### config.mk
export PLATFORM = ihp-sg13g2
export DESIGN_NAME = sequential_divider_flat
export DESIGN_NICKNAME = d
export VERILOG_FILES = /design/src/rtl/sequential_divider_if.sv /design/src/rtl/sequential_divider.sv /design/src/flat_wrapper.sv
export SDC_FILE = /design/constraint.sdc
export NUM_CORES = 1
export LEC_CHECK = 0
export BUFFER_PORTS_ARGS = -buffer_cell sg13g2_buf_2
export CORE_ASPECT_RATIO = 2
export CORE_UTILIZATION = 59
export DETAILED_ROUTE_END_ITERATION = 8
export HOLD_SLACK_MARGIN = 0.08
export PLACE_DENSITY = 0.83
export SKIP_CTS_REPAIR_TIMING = 1
export SLEW_MARGIN = 20
export SYNTH_ARGS = -nofsm -noshare
export SYNTH_HDL_FRONTEND = slang
export SYNTH_SLANG_ARGS = --single-unit
### constraint.sdc
create_clock -name clk -period 2.1 [get_ports clk]
set_input_delay 0.105 -clock clk [delete_from_list [all_inputs] [get_ports clk]]
set_output_delay 0.105 -clock clk [all_outputs]
set_load 0.02 [all_outputs]
### src/rtl/sequential_divider_if.sv
// Start/done handshake bundle for the sequential divider.
// The div_by_zero signal exists only when DIV_BY_ZERO_CHECK_EN is defined.
interface sequential_divider_if #(
    parameter int WIDTH = 16
);
    logic             start;
    logic [WIDTH-1:0] dividend;
    logic [WIDTH-1:0] divisor;
    logic             ready;
    logic             done;
    logic [WIDTH-1:0] quotient;
    logic [WIDTH-1:0] remainder;
`ifdef DIV_BY_ZERO_CHECK_EN
    logic             div_by_zero;

    modport master (output start, dividend, divisor,
                    input  ready, done, quotient, remainder, div_by_zero);
    modport slave  (input  start, dividend, divisor,
                    output ready, done, quotient, remainder, div_by_zero);
`else
    modport master (output start, dividend, divisor,
                    input  ready, done, quotient, remainder);
    modport slave  (input  start, dividend, divisor,
                    output ready, done, quotient, remainder);
`endif
endinterface

### src/rtl/sequential_divider.sv
// Unsigned restoring divider, one quotient bit per clock (WIDTH iterations).
// Optional DIV_BY_ZERO_CHECK_EN: zero divisor short-circuits to DONE and flags div_by_zero.
module sequential_divider #(
    parameter int WIDTH = 16
) (
    input  logic               clk,
    input  logic               reset,
    sequential_divider_if.slave bus
);
    // state | meaning
    // IDLE  | ready=1, waiting for start
    // BUSY  | one shift-subtract iteration per edge, counter counts down
    // DONE  | done=1 for one cycle, results valid
    typedef enum logic [1:0] {IDLE, BUSY, DONE} state_t;

    localparam int CW = $clog2(WIDTH + 1);

    state_t           state;
    logic [CW-1:0]    counter;
    logic [WIDTH-1:0] q_reg;
    logic [WIDTH-1:0] d_reg;
    // The partial remainder never exceeds the divisor after a step, so its
    // top (sign) bit is always zero and is only carried in shifted/trial.
    logic [WIDTH-1:0] r_reg;
    logic [WIDTH:0]   shifted;
    logic [WIDTH:0]   trial;
    logic             ready_r;
    logic             done_r;
`ifdef DIV_BY_ZERO_CHECK_EN
    logic             dbz_r;
`endif

    assign shifted = {r_reg, q_reg[WIDTH-1]};
    assign trial   = shifted - {1'b0, d_reg};

    always_ff @(posedge clk or posedge reset) begin
        if (reset) begin
            state   <= IDLE;
            counter <= '0;
            q_reg   <= '0;
            d_reg   <= '0;
            r_reg   <= '0;
            ready_r <= 1'b1;
            done_r  <= 1'b0;
`ifdef DIV_BY_ZERO_CHECK_EN
            dbz_r   <= 1'b0;
`endif
        end else begin
            case (state)
                IDLE: begin
                    if (bus.start) begin
                        ready_r <= 1'b0;
                        d_reg   <= bus.divisor;
`ifdef DIV_BY_ZERO_CHECK_EN
                        if (bus.divisor == '0) begin
                            q_reg  <= '1;
                            r_reg  <= bus.dividend;
                            dbz_r  <= 1'b1;
                            done_r <= 1'b1;
                            state  <= DONE;
                        end else begin
                            q_reg   <= bus.dividend;
                            r_reg   <= '0;
                            dbz_r   <= 1'b0;
                            counter <= CW'(WIDTH);
                            state   <= BUSY;
                        end
`else
                        q_reg   <= bus.dividend;
                        r_reg   <= '0;
                        counter <= CW'(WIDTH);
                        state   <= BUSY;
`endif
                    end
                end
                BUSY: begin
                    if (trial[WIDTH] == 1'b0) begin
                        r_reg <= trial[WIDTH-1:0];
                        q_reg <= {q_reg[WIDTH-2:0], 1'b1};
                    end else begin
                        r_reg <= shifted[WIDTH-1:0];
                        q_reg <= {q_reg[WIDTH-2:0], 1'b0};
                    end
                    counter <= counter - CW'(1);
                    if (counter == CW'(1)) begin
                        done_r <= 1'b1;
                        state  <= DONE;
                    end
                end
                DONE: begin
                    done_r  <= 1'b0;
                    ready_r <= 1'b1;
                    state   <= IDLE;
                end
                default: begin
                    done_r  <= 1'b0;
                    ready_r <= 1'b1;
                    state   <= IDLE;
                end
            endcase
        end
    end

    assign bus.ready     = ready_r;
    assign bus.done      = done_r;
    assign bus.quotient  = q_reg;
    assign bus.remainder = r_reg;
`ifdef DIV_BY_ZERO_CHECK_EN
    assign bus.div_by_zero = dbz_r;
`endif

endmodule

### src/flat_wrapper.sv
// flat-port wrapper written by rule: the top's interface ports become plain ports
module sequential_divider_flat 
#(
    parameter int WIDTH = 16
)
  (clk, reset, bus_start, bus_dividend, bus_divisor, bus_ready, bus_done, bus_quotient, bus_remainder);
  sequential_divider_if #(.WIDTH(WIDTH)) bus_i ();
  input  logic clk;
  input  logic reset;
  input wire logic [$bits(bus_i.start)-1:0] bus_start;
  input wire logic [$bits(bus_i.dividend)-1:0] bus_dividend;
  input wire logic [$bits(bus_i.divisor)-1:0] bus_divisor;
  output wire logic [$bits(bus_i.ready)-1:0] bus_ready;
  output wire logic [$bits(bus_i.done)-1:0] bus_done;
  output wire logic [$bits(bus_i.quotient)-1:0] bus_quotient;
  output wire logic [$bits(bus_i.remainder)-1:0] bus_remainder;
  assign bus_i.start = bus_start;
  assign bus_i.dividend = bus_dividend;
  assign bus_i.divisor = bus_divisor;
  assign bus_ready = bus_i.ready;
  assign bus_done = bus_i.done;
  assign bus_quotient = bus_i.quotient;
  assign bus_remainder = bus_i.remainder;
  sequential_divider #(.WIDTH(WIDTH)) u_core (.clk(clk), .reset(reset), .bus(bus_i));
endmodule
==> insert_results.sql, run 1 <==
INSERT INTO impl_metrics (metric_group, metric, value, unit) VALUES
('grt', 'globalRouteOverflowTotal', '0', ''),
('clock_network', 'worst_skew_pair.late_latency', '0.29', 'ns'),
('sta', 'worst-slew-pin-transition', '0.363', 'ns'),
('synth', 'synth-main-ff-cell', 'dfrbpq_1', ''),
('critical_path', 'worst-r2r-setup-slack', '0.07', 'ns'),
('grt', 'first_pass_grt_wire_length', '27.1', 'mm'),
('cells_and_area', 'layout-area-overhead-vs-synth', '25.5', '%'),
('outcome', 'failed_checks', 'fanout limit', ''),
('clock_network', 'root_buffer', 'buf_8', ''),
('critical_path', 'worst_r2r_startpoint', 'u_core.d_reg[4]', ''),
('clock_network', 'clock_sinks', '57', ''),
('place', 'dp_slack', '-0.0264', 'ns'),
('cells_and_area', 'layout.filler_cells', '547', ''),
('cells_and_area', 'num-nets-final', '745', ''),
('synth', 'synth.cell_area', '0.00791', 'sq mm'),
('place', 'placed_area', '0.00837', 'sq mm'),
('cells_and_area', 'multi_input_comb_area', '0.00425', 'sq mm'),
('clock_network', 'tritoncts', 'built', ''),
('critical_path', 'worst-endpoint-arrival', '2.21', 'ns'),
('sta', 'rsz0062_at_grt', 'yes', ''),
('clock_network', 'cts_inserted_buffers', '17', ''),
('sta', 'count_of_final_max_slew_check_failures', '0', ''),
('grt', 'grt_pass1_vias', '4208', ''),
('sta', 'timing.fmax', '492', 'MHz'),
('synth', 'avgSynthCellArea', '14.4', 'sq um'),
('detailed_routing', 'drt-wirelength-per-cell', '25.9', 'um'),
('cells_and_area', 'drive_gt1_share', '17.3', '%'),
('detailed_routing', 'drc', '0', ''),
('sta', 'post-route-period-util', '96.9', '%'),
('detailed_routing', 'number_of_drc_markers_in_iteration_0', '495', ''),
('cells_and_area', 'diodes', '0', ''),
('sta', 'fin_ws', '0.0655', 'ns'),
('grt', 'number_of_antenna_violations_at_the_first_check_in_global_routing', '0', ''),
('detailed_routing', 'drt-metal2-wl', '10.6', 'mm'),
('floorplanning', 'die_area', '0.0232', 'sq mm'),
('critical_path', 'cp_slowest_stage_delay', '0.22', 'ns'),
('min_path', 'hold_path.class', 'in2reg', ''),
('critical_path', 'cp-start-kind', 'register', ''),
('outcome', 'outcome', 'complete, but fails checks', ''),
('synth', 'yosysSeqAreaShare', '35.3', '%'),
('floorplanning', 'die-height', '199', 'um'),
('synth', 'synth_nets', '586', ''),
('detailed_routing', 'metal4WireLength', '1.51', 'mm'),
('run', 'timing.max_cap.violations', '0', ''),
('detailed_routing', 'via_count', '4810', ''),
('floorplanning', 'placement_rows', '42', ''),
('floorplanning', 'num_io_pins', '69', ''),
('clock_network', 'cts.path.max_buffers', '2', ''),
('sta', 'fanout_violations', '1', ''),
('clock_network', 'cts.htree.levels', '4', ''),
('critical_path', 'critical_path.endpoint_type', 'register', ''),
('clock_network', 'clk_pin_slew_worst_paths', '0.03', 'ns'),
('critical_path', 'worstPathRequired', '2.27', 'ns'),
('cells_and_area', 'ff_latch_area', '0.00280', 'sq mm'),
('grt', 'grt_max_degree', '17', ''),
('detailed_routing', 'router_iterations_before_antenna_repair', '5', ''),
('sta', 'finClkSkew', '0.00896', 'ns'),
('detailed_routing', 'wl_metal3', '6.40', 'mm'),
('critical_path', 'worstPathCellList', 'nand2b_2 > o21ai_1 > o21ai_1 > and3_2 > a221oi_1 > buf_4 > nor4_2 > nor4_2 > buf_1 > or3_2 > buf_8 > and3_1 > or4_1', ''),
('detailed_routing', 'route.final.wire_length', '18.5', 'mm'),
('floorplanning', 'core_area', '0.0130', 'sq mm'),
('sta', 'final_hold_viol_count', '0', ''),
('detailed_routing', 'drt-vias-per-instance', '6.73', ''),
('critical_path', 'crit_start', 'u_core.d_reg[4]', ''),
('place', 'placement.io_buffers', '68', ''),
('synth', 'synth.yosys.warnings', '1', ''),
('detailed_routing', 'postRouteAntennaNets', '0', ''),
('critical_path', 'critical_path_peak_fanout', '7', ''),
('synth', 'post_synth_inst_count', '551', ''),
('place', 'hpwl', '13.3', 'mm'),
('cells_and_area', 'final_design_area_no_fill', '0.00993', 'sq mm');
[cells by family after synthesis]
kind of cell / synth area share, %
simple gates: 31.2
compound gates: 14.7
buf+inv: 11.2
flops: 35.3
mux: 4.82
xor+xnor: 2.75
[final timing paths]
| path | to | depth (start not counted) |
|---|---|---|
| max | u_core.bus.remainder[10] | 13 |
| min | u_core.bus.ready | 4 |
| max reg2reg | u_core.bus.remainder[10] | 13 |
| min reg2reg | u_core.bus.quotient[5] | 2 |
| max in group asynchronous | u_core.d_reg[14] | 4 |
| min in group asynchronous | u_core.bus.remainder[5] | 2 |
[per-stage QoR]
| step | cells | utilization [%] |
|---|---|---|
| 2_1_floorplan | 551 | - |
| 3_3_place_gp | 637 | 64.6 |
| 3_5_place_dp | 637 | 64.6 |
| 4_1_cts | 661 | 70.7 |
| 5_1_grt | 715 | 76.6 |
| 6_report | 715 | 76.6 |
[synth_stat cells (11+ instances only)]
master	number	area, sq um
a21oi_1	34	308
a221oi_1	12	174
a22oi_1	14	152
and2_1	25	227
buf_1	30	218
buf_8	11	259
dfrbpq_1	57	2790
inv_1	28	152
mux2_1	21	381
nand2_1	63	457
nand2b_1	11	99.8
nand3_1	28	254
nand4_1	24	261
nor2_1	21	152
nor3_1	22	200
nor4_1	20	218
o21ai_1	48	435
xnor2_1	13	189
[cell type report]
cell class	instances	area share, %
multi-input combinational	410	42.8
sequential	57	28.2
timing repair buffer	196	19.5
clock buffer	17	7.55
inverter	28	1.54
clock inverter	7	0.384
[per-layer routing]
metal	vias up	track usage, %	share of wire, %
Metal4	0	0.596	8.1
Metal2	2244	30.9	57
Metal5	-	0	0
Metal3	242	12.5	35
Metal1	2324	-	-
[placed cells by master, fill, tap and decap left out, types with 17 or more instances in the layout]
master and instances:
dfrbpq_1 53, nand3_1 28, inv_1 35, dlygate4sd3_1 30
and2_1 25, mux2_1 21, buf_1 84, nand2_1 63
nand4_1 24, a21oi_1 32, buf_16 17, nor4_1 20
nor2_1 21, buf_2 75, nor3_1 21, o21ai_1 48
[worst register-to-register path: cells and delay by family (launching register included)]
kind                   cells  stage delay (ns)
AND/OR/NAND/NOR            7             1.07
buffers and inverters      3             0.30
AO/OA/AOI/OAI              3             0.32
flip-flops                 1             0.22
Power of run 1 is left out: the tool's default activity adds up to more than one toggle a clock period on the data nets, which glitch-free logic cannot reach.
==> run 2, diff against run 1 <==
--- a/config.mk
+++ b/config.mk
@@ -6,7 +6,7 @@
 export NUM_CORES = 1
 export LEC_CHECK = 0
 export BUFFER_PORTS_ARGS = -buffer_cell sg13g2_buf_2
-export CORE_ASPECT_RATIO = 2
+export CORE_ASPECT_RATIO = 0.9
 export CORE_UTILIZATION = 59
 export DETAILED_ROUTE_END_ITERATION = 8
 export HOLD_SLACK_MARGIN = 0.08
==> run 2 against run 1 <==
Net effect: the flow still finishes with violations (fanout limit); non-clock buffer count down 8; die area down 2.1%; worst setup slack worse by 0.042 ns; sequential share of layout area up 1.4 points; via count down 3.2%; routed wire length down 4.5%; flip-flop and latch count unchanged; worst hold slack better by 0.024 ns; clock skew down 0.0035 ns.
==> insert_results.sql, run 2 (synthesis results as in run 1) <==
INSERT INTO impl_metrics (metric_group, metric, value, unit) VALUES
('outcome', 'outcome', 'complete, but fails checks', ''),
('critical_path', 'worst-endpoint-arrival', '2.28', 'ns'),
('floorplanning', 'initial_core_util', '61.5', '%'),
('clock_network', 'clk_pin_slew_worst_paths', '0.03', 'ns'),
('critical_path', 'worstPathCellList', 'nand2b_2 > o21ai_1 > o21ai_1 > and3_2 > a221oi_1 > buf_2 > nor4_2 > nor4_2 > nor3_2 > mux2_1 > or4_1', ''),
('detailed_routing', 'drt-vias-per-instance', '6.58', ''),
('grt', 'grt_pass1_vias', '4297', ''),
('clock_network', 'worst_skew_pair.late_latency', '0.33', 'ns'),
('clock_network', 'tritoncts', 'built', ''),
('clock_network', 'cts.htree.levels', '4', ''),
('sta', 'worst-slew-pin-transition', '0.388', 'ns'),
('clock_network', 'cts_inserted_buffers', '17', ''),
('critical_path', 'cp_slowest_stage_delay', '0.27', 'ns'),
('outcome', 'failed_checks', 'fanout limit', ''),
('floorplanning', 'num_io_pins', '69', ''),
('critical_path', 'worst_path_max_delay_cell', 'nor3_2', ''),
('floorplanning', 'tapcells', '0', ''),
('place', 'place_congestion', '0.544', ''),
('min_path', 'hold_path.class', 'in2async', ''),
('floorplanning', 'core_area', '0.0129', 'sq mm'),
('sta', 'fanout_violations', '1', ''),
('detailed_routing', 'postRouteAntennaNets', '0', ''),
('floorplanning', 'placement_rows', '28', ''),
('clock_network', 'clock_sinks', '57', ''),
('critical_path', 'worstPathRequired', '2.30', 'ns'),
('place', 'placement.io_buffers', '68', ''),
('sta', 'finClkSkew', '0.00548', 'ns'),
('critical_path', 'worst_r2r_startpoint', 'u_core.d_reg[4]', ''),
('detailed_routing', 'drc', '0', ''),
('sta', 'post-route-period-util', '98.9', '%'),
('detailed_routing', 'drt-wirelength-per-cell', '25.0', 'um'),
('grt', 'first_pass_grt_wire_length', '26.6', 'mm'),
('run', 'timing.max_cap.violations', '0', ''),
('grt', 'grt_max_degree', '17', ''),
('sta', 'final_hold_viol_count', '0', ''),
('cells_and_area', 'layout-area-overhead-vs-synth', '19.7', '%'),
('sta', 'rsz0062_at_grt', 'yes', ''),
('floorplanning', 'die-height', '145', 'um'),
('detailed_routing', 'number_of_drc_markers_in_iteration_0', '376', ''),
('cells_and_area', 'layout.cells.most_common_list', 'buf_2, buf_1, nand2_1', ''),
('critical_path', 'critPathKind', 'reg2reg', ''),
('cells_and_area', 'num-nets-final', '737', ''),
('sta', 'finalSetupViolCount', '0', ''),
('sta', 'count_of_final_max_slew_check_failures', '0', ''),
('sta', 'slew_headroom', '84.5', '%'),
('sta', 'final.hold.worst_slack', '0.120', 'ns'),
('critical_path', 'critical_path.endpoint_type', 'register', ''),
('critical_path', 'critical_path_peak_fanout', '8', ''),
('critical_path', 'reg2reg_depth', '11', ''),
('floorplanning', 'die_x', '157', 'um'),
('detailed_routing', 'route.final.wire_length', '17.7', 'mm'),
('critical_path', 'critical_path.reg2reg.endpoint', 'u_core.bus.remainder[10]', ''),
('cells_and_area', 'layout.filler_cells', '586', ''),
('cells_and_area', 'drive_gt1_share', '16.8', '%'),
('critical_path', 'cp-start-kind', 'register', ''),
('place', 'hpwl', '13.0', 'mm'),
('sta', 'finalWorstPathRequiredPeriod', '2.08', 'ns'),
('grt', 'grt_util_all_layers', '9.93', '%'),
('clock_network', 'root_buffer', 'buf_4', ''),
('grt', 'number_of_antenna_violations_at_the_first_check_in_global_routing', '0', ''),
('floorplanning', 'die_area', '0.0227', 'sq mm'),
('cells_and_area', 'diodes', '0', ''),
('sta', 'timing.fmax', '482', 'MHz'),
('detailed_routing', 'router_iterations_before_antenna_repair', '8', ''),
('critical_path', 'worst-r2r-setup-slack', '0.02', 'ns'),
('grt', 'globalRouteOverflowTotal', '0', ''),
('clock_network', 'cts.path.max_buffers', '2', ''),
('detailed_routing', 'via_count', '4654', '');
==> run 2: metrics by stage <==
stage | area (sq um) | utilization, % | setup TNS [ns] | setup WS [ns] | cells
floorplan | 7910 | - | 0 | 0.204 | 551
global placement | 8340 | 64.9 | 0 | 0.0943 | 637
detailed placement | 8340 | 64.9 | -0.135 | -0.0528 | 637
CTS | 8770 | 68.2 | -0.376 | -0.0756 | 661
global route | 9460 | 73.6 | -0.858 | -0.101 | 707
finish | 9460 | 73.6 | 0 | 0.0235 | 707
==> run 2: layer usage <==
| layer | vias up | track usage (%) | wire length [um] |
|---|---|---|---|
| Metal2 | 2092 | 24.9 | 9050 |
| Metal1 | 2304 | - | - |
| Metal3 | 256 | 15.3 | 7420 |
| Metal4 | 2 | 0.447 | 1230 |
| Metal5 | - | 0 | 3 |
==> run 2: worst max-delay path by stage <==
stage | cells after the start | to | slack (ns) | startpoint
after floorplan | 14 | u_core.bus.remainder[10] | 0.20 | u_core.bus.remainder[3]
after global placement | 12 | u_core.bus.remainder[13] | 0.09 | u_core.d_reg[4]
after detailed placement | 12 | u_core.bus.remainder[3] | -0.05 | u_core.bus.quotient[15]
after CTS | 12 | u_core.bus.remainder[13] | -0.08 | u_core.d_reg[6]
after global routing | 11 | u_core.bus.remainder[10] | -0.10 | u_core.bus.quotient[15]
final | 11 | u_core.bus.remainder[10] | 0.02 | u_core.d_reg[4]
==> run 2: area by class of cell <==
type | instances | area, sq um | area share [%]
Sequential cell | 57 | 2800 | 29.6
Clock inverter | 7 | 38.1 | 0.403
Timing Repair Buffer | 188 | 1840 | 19.5
Clock buffer | 17 | 392 | 4.14
Multi-Input combinational cell | 410 | 4240 | 44.8
Inverter | 28 | 152 | 1.61
==> run 2: critical path: cells and delay by family, from the launching register on <==
| family | cells | cell delay (ns) |
|---|---|---|
| and+or+nand+nor | 6 | 1.07 |
| AOI/OAI and AO/OA | 3 | 0.34 |
| muxes | 1 | 0.23 |
| DFF | 1 | 0.18 |
| buffers and inverters | 1 | 0.14 |
Power of run 2 is left out for the same reason.
==> run 3, diff against run 2 <==
--- a/config.mk
+++ b/config.mk
@@ -10,7 +10,7 @@
 export CORE_UTILIZATION = 59
 export DETAILED_ROUTE_END_ITERATION = 8
 export HOLD_SLACK_MARGIN = 0.08
-export PLACE_DENSITY = 0.83
+export PLACE_DENSITY = 0.95
 export SKIP_CTS_REPAIR_TIMING = 1
 export SLEW_MARGIN = 20
 export SYNTH_ARGS = -nofsm -noshare
==> run 3 against run 2 <==
Net effect: the flow still finishes with violations (fanout limit); non-clock buffer count grew 11; register-to-register slack got worse by 0.02 ns; global-route usage fell by 0.14 points; routed wire length grew 2.6%; die area unchanged; core utilization rose by 0.78 points; sequential share of layout area shrank 0.33 points; count of clock-buffer cells in the layout unchanged; fmax shrank 1.0%.
==> insert_results.sql, run 3 (synthesis results as in run 1) <==
INSERT INTO impl_metrics (metric_group, metric, value, unit) VALUES
('outcome', 'outcome', 'complete, but fails checks', ''),
('outcome', 'failed_checks', 'fanout limit', ''),
('critical_path', 'critical_path.n_buffers_inverters', '3', ''),
('sta', 'slew_headroom', '77.1', '%'),
('sta', 'finalSetupViolCount', '0', ''),
('critical_path', 'worst_path_max_delay_cell', 'dfrbpq_1', ''),
('clock_network', 'cts.path.max_buffers', '2', ''),
('critical_path', 'worst_r2r_startpoint', 'u_core.d_reg[6]', ''),
('floorplanning', 'core_area', '0.0129', 'sq mm'),
('place', 'place_congestion', '0.549', ''),
('place', 'placed_area', '0.00836', 'sq mm'),
('sta', 'finClkSkew', '0.00479', 'ns'),
('critical_path', 'critical_path.endpoint_type', 'register', ''),
('clock_network', 'root_buffer', 'buf_4', ''),
('place', 'numPlacedInstances', '641', ''),
('grt', 'grt_pass1_vias', '4320', ''),
('grt', 'grt_util_all_layers', '9.79', '%'),
('clock_network', 'clk_pin_slew_worst_paths', '0.03', 'ns'),
('cells_and_area', 'diodes', '0', ''),
('cells_and_area', 'layout-area-overhead-vs-synth', '20.9', '%'),
('detailed_routing', 'number_of_drc_markers_in_iteration_0', '637', ''),
('detailed_routing', 'route.final.wire_length', '18.2', 'mm'),
('grt', 'first_pass_grt_wire_length', '26.5', 'mm'),
('clock_network', 'worst_skew_pair.late_latency', '0.33', 'ns'),
('grt', 'number_of_antenna_violations_at_the_first_check_in_global_routing', '0', ''),
('critical_path', 'worst-r2r-setup-slack', '0.002', 'ns'),
('floorplanning', 'tapcells', '0', ''),
('cells_and_area', 'drive_gt1_share', '17.0', '%'),
('grt', 'globalRouteOverflowTotal', '0', ''),
('clock_network', 'clock_sinks', '57', ''),
('detailed_routing', 'router_iterations_before_antenna_repair', '5', ''),
('sta', 'worst-slew-pin-transition', '0.574', 'ns'),
('clock_network', 'tritoncts', 'built', ''),
('cells_and_area', 'final_design_area_no_fill', '0.00956', 'sq mm'),
('min_path', 'hold_path.class', 'in2async', ''),
('critical_path', 'worstPathCellList', 'nand2b_1 > o21ai_1 > o21ai_1 > and3_2 > a221oi_1 > buf_2 > nor4_2 > nor4_2 > nor3_2 > buf_2 > buf_4 > mux2_1 > nand4_1', ''),
('critical_path', 'timing.critical_path.max_delay_family', 'simple AND/OR/NAND/NOR gates', ''),
('cells_and_area', 'finish.cell_count_without_fillers', '718', ''),
('cells_and_area', 'num-nets-final', '748', ''),
('floorplanning', 'num_io_pins', '69', ''),
('critical_path', 'critPathKind', 'reg2reg', ''),
('sta', 'post-route-period-util', '99.9', '%'),
('sta', 'finalWorstPathRequiredPeriod', '2.10', 'ns'),
('detailed_routing', 'drt-vias-per-instance', '6.79', ''),
('detailed_routing', 'postRouteAntennaNets', '0', ''),
('grt', 'grt_max_degree', '17', ''),
('critical_path', 'worst-endpoint-arrival', '2.29', 'ns'),
('floorplanning', 'die_x', '157', 'um'),
('cells_and_area', 'layout_commonest_cell', 'buf_1', ''),
('floorplanning', 'die_area', '0.0227', 'sq mm'),
('sta', 'count_of_final_max_slew_check_failures', '0', ''),
('critical_path', 'worstPathRequired', '2.29', 'ns'),
('place', 'placement.io_buffers', '68', ''),
('sta', 'fanout_violations', '1', ''),
('sta', 'final_hold_viol_count', '0', ''),
('detailed_routing', 'drc', '0', ''),
('critical_path', 'reg2reg_depth', '13', ''),
('floorplanning', 'initial_core_util', '61.5', '%'),
('critical_path', 'path_depth', '13', ''),
('critical_path', 'cp-start-kind', 'register', ''),
('detailed_routing', 'drt-wirelength-per-cell', '25.3', 'um'),
('critical_path', 'critical_path.reg2reg.endpoint', 'u_core.bus.remainder[7]', ''),
('sta', 'timing.fmax', '477', 'MHz'),
('place', 'hpwl', '12.8', 'mm'),
('detailed_routing', 'via_count', '4875', ''),
('run', 'timing.max_cap.violations', '0', ''),
('floorplanning', 'die-height', '145', 'um'),
('critical_path', 'critical_path_peak_fanout', '7', ''),
('critical_path', 'cp_slowest_stage_delay', '0.22', 'ns'),
('cells_and_area', 'layout.cells.most_common_list', 'buf_1, buf_2, nand2_1', ''),
('clock_network', 'cts.htree.levels', '4', ''),
('sta', 'final.setup.tns', '0', 'ns'),
('clock_network', 'cts_inserted_buffers', '17', ''),
('floorplanning', 'placement_rows', '28', '');
==> run 3: cell count changes in the layout (fill, tap and decap cells not counted), sizes merged <==
cell | previous run | this run
buf | 172 | 184
dlygate4sd3 | 33 | 32
==> run 3: per-layer routing <==
metal / track usage [%] / wire [um]
Metal2: 24.6 / 9220
Metal4: 0.117 / 1710
Metal5: 0 / 0
Metal3: 15.3 / 7240
==> run 3: stage by stage <==
| stage | util (%) | setup slack [ns] | hold WS, ns |
|---|---|---|---|
| finish | 74.4 | 0.00194 | 0.101 |
| global route | 74.4 | -0.0734 | 0.0785 |
| CTS | 68.4 | -0.0251 | -0.0832 |
| detailed placement | 65.1 | 0.0000806 | 0.269 |
| global placement | 65.1 | 0.0987 | 0.265 |
| floorplan | - | 0.204 | 0.201 |
==> run 3: layout make-up <==
class,count,area [sq um]
Clock buffer,17,392
Clock inverter,7,38.1
Inverter,28,152
Timing Repair Buffer,199,1920
Fill cell,560,3290
Multi-Input combinational cell,410,4270
Sequential cell,57,2800
==> run 3: worst max-delay path by stage <==
stage                            start                       end
2_1_floorplan  u_core.bus.remainder[3]  u_core.bus.remainder[10]
3_3_place_gp   u_core.bus.remainder[4]  u_core.bus.remainder[13]
3_5_place_dp   u_core.bus.remainder[5]   u_core.bus.remainder[3]
4_1_cts        u_core.bus.remainder[5]   u_core.bus.remainder[4]
5_1_grt                u_core.d_reg[4]   u_core.bus.remainder[7]
6_report               u_core.d_reg[6]   u_core.bus.remainder[7]
Power of run 3 is left out for the same reason.
